`src/rtl/bbox_crop_scaler_pkg.sv`:
```
// bbox_crop_scaler_pkg: frame geometry, bbox field slices, FSM states and gray conversion
package bbox_crop_scaler_pkg;
  localparam int FRAME_W = 160;
  localparam int FRAME_H = 90;
  localparam int XMIN_LSB = 24;
  localparam int XMAX_LSB = 16;
  localparam int YMIN_LSB = 8;
  localparam int YMAX_LSB = 0;
  typedef enum logic [2:0] {IDLE, LATCH, RD, CAP, OUT, DONE} state_t;
  function automatic logic [7:0] rgb_to_gray(input logic [23:0] rgb);
    logic [9:0] s;
    s = 10'(rgb[23:16]) + 10'({rgb[15:8], 1'b0}) + 10'(rgb[7:0]);
    return s[9:2];
  endfunction
endpackage

```
`src/rtl/bbox_crop_scaler_scale_index.sv`:
```
// bbox_scale_index: nearest-neighbour source address for thumbnail pixel (ox, oy)
module bbox_scale_index #(
  parameter int WIDTH = 160,
  parameter int OUT_SIZE = 32,
  parameter int ADDR_W = 15
) (
  input  logic [7:0]                    x_min,
  input  logic [7:0]                    y_min,
  input  logic [8:0]                    w,
  input  logic [8:0]                    h,
  input  logic [$clog2(OUT_SIZE)-1:0]   ox,
  input  logic [$clog2(OUT_SIZE)-1:0]   oy,
  output logic [ADDR_W-1:0]             mem_addr
);
  localparam int OW = $clog2(OUT_SIZE);
  logic [OW+8:0] px, py;
  logic [ADDR_W-1:0] sx, sy;
  always_comb begin
    px = {{OW{1'b0}}, w} * {9'd0, ox};
    py = {{OW{1'b0}}, h} * {9'd0, oy};
    sx = ADDR_W'(x_min) + ADDR_W'(px >> OW);
    sy = ADDR_W'(y_min) + ADDR_W'(py >> OW);
    mem_addr = sy * ADDR_W'(WIDTH) + sx;
  end
endmodule

```
`src/rtl/bbox_crop_scaler.sv`:
```
// bbox_crop_scaler: crops the tracked box from frame RAM into a scaled grayscale thumbnail stream
module bbox_crop_scaler
  import bbox_crop_scaler_pkg::*;
#(
  parameter int WIDTH = FRAME_W,
  parameter int HEIGHT = FRAME_H,
  parameter int OUT_SIZE = 32,
  parameter int ADDR_W = 15
) (
  input  logic              CLOCK_50,
  input  logic              reset_n,
  input  logic              start,
  input  logic [31:0]       bbox_in,
  output logic [ADDR_W-1:0] mem_addr,
  output logic              mem_rd_en,
  input  logic [23:0]       mem_rdata,
  output logic [7:0]        out_data,
  output logic              out_valid,
  input  logic              out_ready,
  output logic              busy,
  output logic              done,
  output logic              empty_err
);
  localparam int OW = $clog2(OUT_SIZE);
  state_t state_q, state_d;
  logic [7:0] x_min_q, x_min_d, x_max_q, x_max_d, y_min_q, y_min_d, y_max_q, y_max_d;
  logic [8:0] w_q, w_d, h_q, h_d;
  logic [OW-1:0] ox_q, ox_d, oy_q, oy_d;
  logic [7:0] out_data_q, out_data_d;
  logic out_valid_q, out_valid_d, empty_err_q, empty_err_d;
  logic [7:0] x_max_c, y_max_c;
  logic empty;
  bbox_scale_index #(.WIDTH(WIDTH), .OUT_SIZE(OUT_SIZE), .ADDR_W(ADDR_W)) u_idx (
    .x_min(x_min_q), .y_min(y_min_q), .w(w_q), .h(h_q), .ox(ox_q), .oy(oy_q), .mem_addr(mem_addr)
  );
  always_comb begin
    x_max_c = (x_max_q > 8'(WIDTH - 1)) ? 8'(WIDTH - 1) : x_max_q;
    y_max_c = (y_max_q > 8'(HEIGHT - 1)) ? 8'(HEIGHT - 1) : y_max_q;
    empty = (x_min_q > x_max_c) || (y_min_q > y_max_c);
    state_d = state_q;
    x_min_d = x_min_q;
    x_max_d = x_max_q;
    y_min_d = y_min_q;
    y_max_d = y_max_q;
    w_d = w_q;
    h_d = h_q;
    ox_d = ox_q;
    oy_d = oy_q;
    out_data_d = out_data_q;
    out_valid_d = out_valid_q;
    empty_err_d = empty_err_q;
    case (state_q)
      IDLE: if (start) begin
        x_min_d = bbox_in[XMIN_LSB +: 8];
        x_max_d = bbox_in[XMAX_LSB +: 8];
        y_min_d = bbox_in[YMIN_LSB +: 8];
        y_max_d = bbox_in[YMAX_LSB +: 8];
        empty_err_d = 1'b0;
        state_d = LATCH;
      end
      LATCH: begin
        w_d = {1'b0, x_max_c} - {1'b0, x_min_q} + 9'd1;
        h_d = {1'b0, y_max_c} - {1'b0, y_min_q} + 9'd1;
        ox_d = '0;
        oy_d = '0;
        empty_err_d = empty;
        state_d = empty ? DONE : RD;
      end
      RD: state_d = CAP;
      CAP: begin
        out_data_d = rgb_to_gray(mem_rdata);
        out_valid_d = 1'b1;
        state_d = OUT;
      end
      OUT: if (out_ready) begin
        out_valid_d = 1'b0;
        ox_d = ox_q + 1'b1;
        oy_d = (&ox_q) ? oy_q + 1'b1 : oy_q;
        state_d = (&ox_q && &oy_q) ? DONE : RD;
      end
      DONE: state_d = IDLE;
      default: state_d = IDLE;
    endcase
  end
  always_ff @(posedge CLOCK_50) begin
    if (!reset_n) begin
      state_q <= IDLE;
      x_min_q <= '0;
      x_max_q <= '0;
      y_min_q <= '0;
      y_max_q <= '0;
      w_q <= '0;
      h_q <= '0;
      ox_q <= '0;
      oy_q <= '0;
      out_data_q <= '0;
      out_valid_q <= 1'b0;
      empty_err_q <= 1'b0;
    end else begin
      state_q <= state_d;
      x_min_q <= x_min_d;
      x_max_q <= x_max_d;
      y_min_q <= y_min_d;
      y_max_q <= y_max_d;
      w_q <= w_d;
      h_q <= h_d;
      ox_q <= ox_d;
      oy_q <= oy_d;
      out_data_q <= out_data_d;
      out_valid_q <= out_valid_d;
      empty_err_q <= empty_err_d;
    end
  end
  assign mem_rd_en = state_q == RD;
  assign busy = state_q != IDLE;
  assign done = state_q == DONE;
  assign out_data = out_data_q;
  assign out_valid = out_valid_q;
  assign empty_err = empty_err_q;
endmodule

```
`config.mk`:
```
export PLATFORM = asap7
export DESIGN_NAME = bbox_crop_scaler
export DESIGN_NICKNAME = d
export VERILOG_FILES = /design/src/rtl/bbox_crop_scaler_pkg.sv /design/src/rtl/bbox_crop_scaler_scale_index.sv /design/src/rtl/bbox_crop_scaler.sv
export SDC_FILE = /design/constraint.sdc
export NUM_CORES = 1
export LEC_CHECK = 0
export BUFFER_PORTS_ARGS = -buffer_cell BUFx2_ASAP7_75t_R
export CAP_MARGIN = 20
export CORE_MARGIN = 3
export CORE_UTILIZATION = 50
export CORNER = BC
export DETAILED_ROUTE_END_ITERATION = 10
export PLACE_DENSITY = 0.71
export SKIP_CTS_REPAIR_TIMING = 1
export SKIP_LAST_GASP = 1
export SLEW_MARGIN = 20
export SYNTH_ARGS = -nofsm -noshare
export SYNTH_HDL_FRONTEND = slang
export SYNTH_HIERARCHICAL = 1
export SYNTH_MINIMUM_KEEP_SIZE = 0
export SYNTH_SLANG_ARGS = --single-unit
```
`constraint.sdc`:
```
# times in ps, capacitances in fF
create_clock -name CLOCK_50 -period 1750 [get_ports CLOCK_50]
set_input_delay 262.5 -clock CLOCK_50 [delete_from_list [all_inputs] [get_ports CLOCK_50]]
set_output_delay 262.5 -clock CLOCK_50 [all_outputs]
set_load 5 [all_outputs]
```
==> qor.yml <==
wl_um: 2570
slowest_stage: "FAx1"
ys_seq_area_share_pct: 17.0
place_inst: 1219
drv_slew: 0
n_antenna_cell: 0
design_area_um2: 133
n_fill_cell: 1298
row_count: 57
worst_hold_path.num_cells: 1
min_to: "h_q[0]"
synth_nets: 1201
gp_congestion: 0.560
avgRoutedWirePerCell_um: 2.08
hp-class: "flip-flop to flip-flop"
arrival_ps: 954
clock_path_buffers: 2
cts.sinks: 73
hold_start: "h_q[0]"
ant_nets: 0
grt_util_all_layers_pct: 6.47
p_per_area_nw_per_um2: 4320
htree_levels: 3
nNetsFinal: 1253
yosys.area.top_type_share_pct: 17.0
clk-insertion-delay-late_ps: 50
ir_drop_v: 0.00193
cp-end-kind: "primary output"
grt_pass1_wl_um: 4130
p_int_mw: 0.309
fin_ws_ps: 533
area_delta_synth_final_pct: 6.09
die_w_um: 21.8
post-dp-hpwl_um: 2080
rrSetupSlack_ps: 1368
comb_power_share_pct: 70.7
rsz0062_at_grt: "false"
coreArea_um2: 243
period_minus_slack_ps: 1217
synth_cells: 1064
drc: 0
max_cap_viol_count: 0
p_seq_share_pct: 21.8
yosys_warnings: 33
rr_startpoint: "x_max_q[7]"
slowest_delay_ps: 127
crit_top_cell: "FAx1"
die_y_um: 21.8
ys_top_cells_by_area: "DFFHQNx1 (17%), FAx1 (13%), XNOR2x2 (10%)"
worstMarginPinSlew_ps: 194
whs_ps: 40.5
grt.overflow.total: 0
yosys.area.top_type: "DFFHQNx1"
cts_tree: "built"
fin_cells: 1235
grt_max_degree: 73
rr_endpoint: "w_q[7]"
setup_viol: 0
max-slew-margin-rel_pct: 39.5
avgSynthCellArea_um2: 0.118
port_buffers: 87
num_vias: 8811
avgViaCountPerCell: 7.13
finalClockSkew_ps: 3.50
total_leakage_power_nw: 95.7
drtPass1Iterations: 4
clkPwrFrac_pct: 7.4
cts_buffers: 9
dpl_cell_area_um2: 132
status: "complete, no violations"
power.switching_mw: 0.267
synth_seq_cells: 73
cts_root_buf: "BUFx4"
pin_count: 88
synth.distinct_cells: 43
mostFrequentLayoutCell: "INVx1"
final.setup.tns_ps: 0
drive_gt1_share_pct: 42.9
grt_pass1_vias: 8194
fmax_ghz: 0.822
swShare_pct: 46.3
syn_area_um2: 126
path_class: "flip-flop to primary output"
start_util_pct: 51.7
die_area_um2: 477
finalHoldViolations: 0
drtIter0Drc: 209
r2r_cells: 15
fin_crit_sh_pct: 69.5
setup.worst_path.start_class: "flip-flop"
clk_transition_reported_paths_ps: 20
layout_common_cells: "INVx1 (178), AND2x2 (99), BUFx2 (87), XNOR2x2 (82), FAx1 (77)"
critPathRequiredTime_ps: 1488
dpl_worst_slack_ps: 590
cp_max_fo: 10
[power groups by stage]
stage / clock (mW) / sequential, mW / combinational [mW]
6_report: 0.0428 / 0.126 / 0.407
5_1_grt: 0.0452 / 0.127 / 0.425
4_1_cts: 0.0433 / 0.125 / 0.408
3_5_place_dp: 0 / 0.128 / 0.407
3_3_place_gp: 0 / 0.128 / 0.406
2_1_floorplan: 0 / 0.118 / 0.372
[metrics by stage]
stage	power, mW	util (%)
floorplan	0.490	-
global placement	0.534	54.2
detailed placement	0.535	54.2
CTS	0.577	54.9
global route	0.598	54.9
finish	0.576	54.9
[kinds of logic (layout without fill, tap and decap cells)]
kind of cell             count (synthesis)  in the layout  synth area share [%]
buffers and inverters                  226            283                  9.20
adder cells (fa/ha/maj)                118            118                  16.8
flip-flops                              73             73                  17.0
AND/OR/NAND/NOR                        309            309                  22.5
XOR/XNOR                               113            113                  14.6
AO/OA/AOI/OAI                          225            225                  20.0
[sequential cells by signal, summed over array words and instances, names as in the netlist]
signal	count
h_q	9
out_data	8
out_valid	1
w_q	9
x_min_q	8
ox_q	5
y_min_q	8
oy_q	5
x_max_q	8
state_q	3
y_max_q	8
empty_err	1
[synth_stat cells, drive strengths merged]
| cell | number |
|---|---|
| XOR2 | 20 |
| DFFHQN | 73 |
| OA21 | 30 |
| OA31 | 1 |
| NAND2 | 71 |
| XNOR2 | 93 |
| AO32 | 6 |
| AO22 | 5 |
| OA211 | 73 |
| OAI22 | 5 |
| MAJ | 41 |
| AND5 | 1 |
| NOR2 | 27 |
| BUF | 47 |
| OR4 | 8 |
| AO221 | 4 |
| AO21 | 62 |
| OR3 | 22 |
| AOI211 | 4 |
| OR5 | 2 |
| AOI22 | 3 |
| INV | 179 |
| AO31 | 1 |
| AOI221 | 1 |
| OA22 | 3 |
| OR2 | 21 |
| NOR3 | 3 |
| OAI21 | 18 |
| AOI21 | 9 |
| FA | 77 |
| NAND3 | 6 |
| AND2 | 100 |
| AND4 | 14 |
| AND3 | 34 |
[area by class of cell]
class	instances	area (µm²)	share of cell area, %
clock buffers	9	0.919	0.690
repair buffers	88	6.43	4.83
inverters	179	7.84	5.89
flip-flops and latches	73	21.3	16.0
well taps	114	3.32	2.50
clock inverters	7	0.671	0.504
multi-input cells	765	92.7	69.6
[worst max-delay path by stage]
stage | startpoint | end | slack (ps) | depth (start not counted)
after floorplan | oy_q[2] | mem_addr[14] | 663 | 30
after global placement | oy_q[4] | mem_addr[14] | 604 | 27
after detailed placement | oy_q[4] | mem_addr[14] | 590 | 27
after CTS | oy_q[4] | mem_addr[14] | 532 | 27
after global routing | oy_q[4] | mem_addr[14] | 492 | 27
final | oy_q[4] | mem_addr[14] | 533 | 27
[critical path: cells and delay by family (launching register included)]
family	cells	cell delay [ps]
and+or+nand+nor	4	106
buffers and inverters	7	151
DFF	1	49
xor gates and xnor gates	3	55
adders and majority gates	9	446
AOI/OAI and AO/OA	4	91
[routing by layer]
metal | track usage (%) | wire, µm | up-vias
M4 | 3.73 | 369 | 35
M7 | 0 | 0 | -
M6 | 0 | 0 | 0
M1 | - | - | 3407
M5 | 0.896 | 31 | 0
M3 | 11.6 | 1140 | 486
M2 | 15.4 | 1030 | 4883
Power figures use the tool's default switching activity.
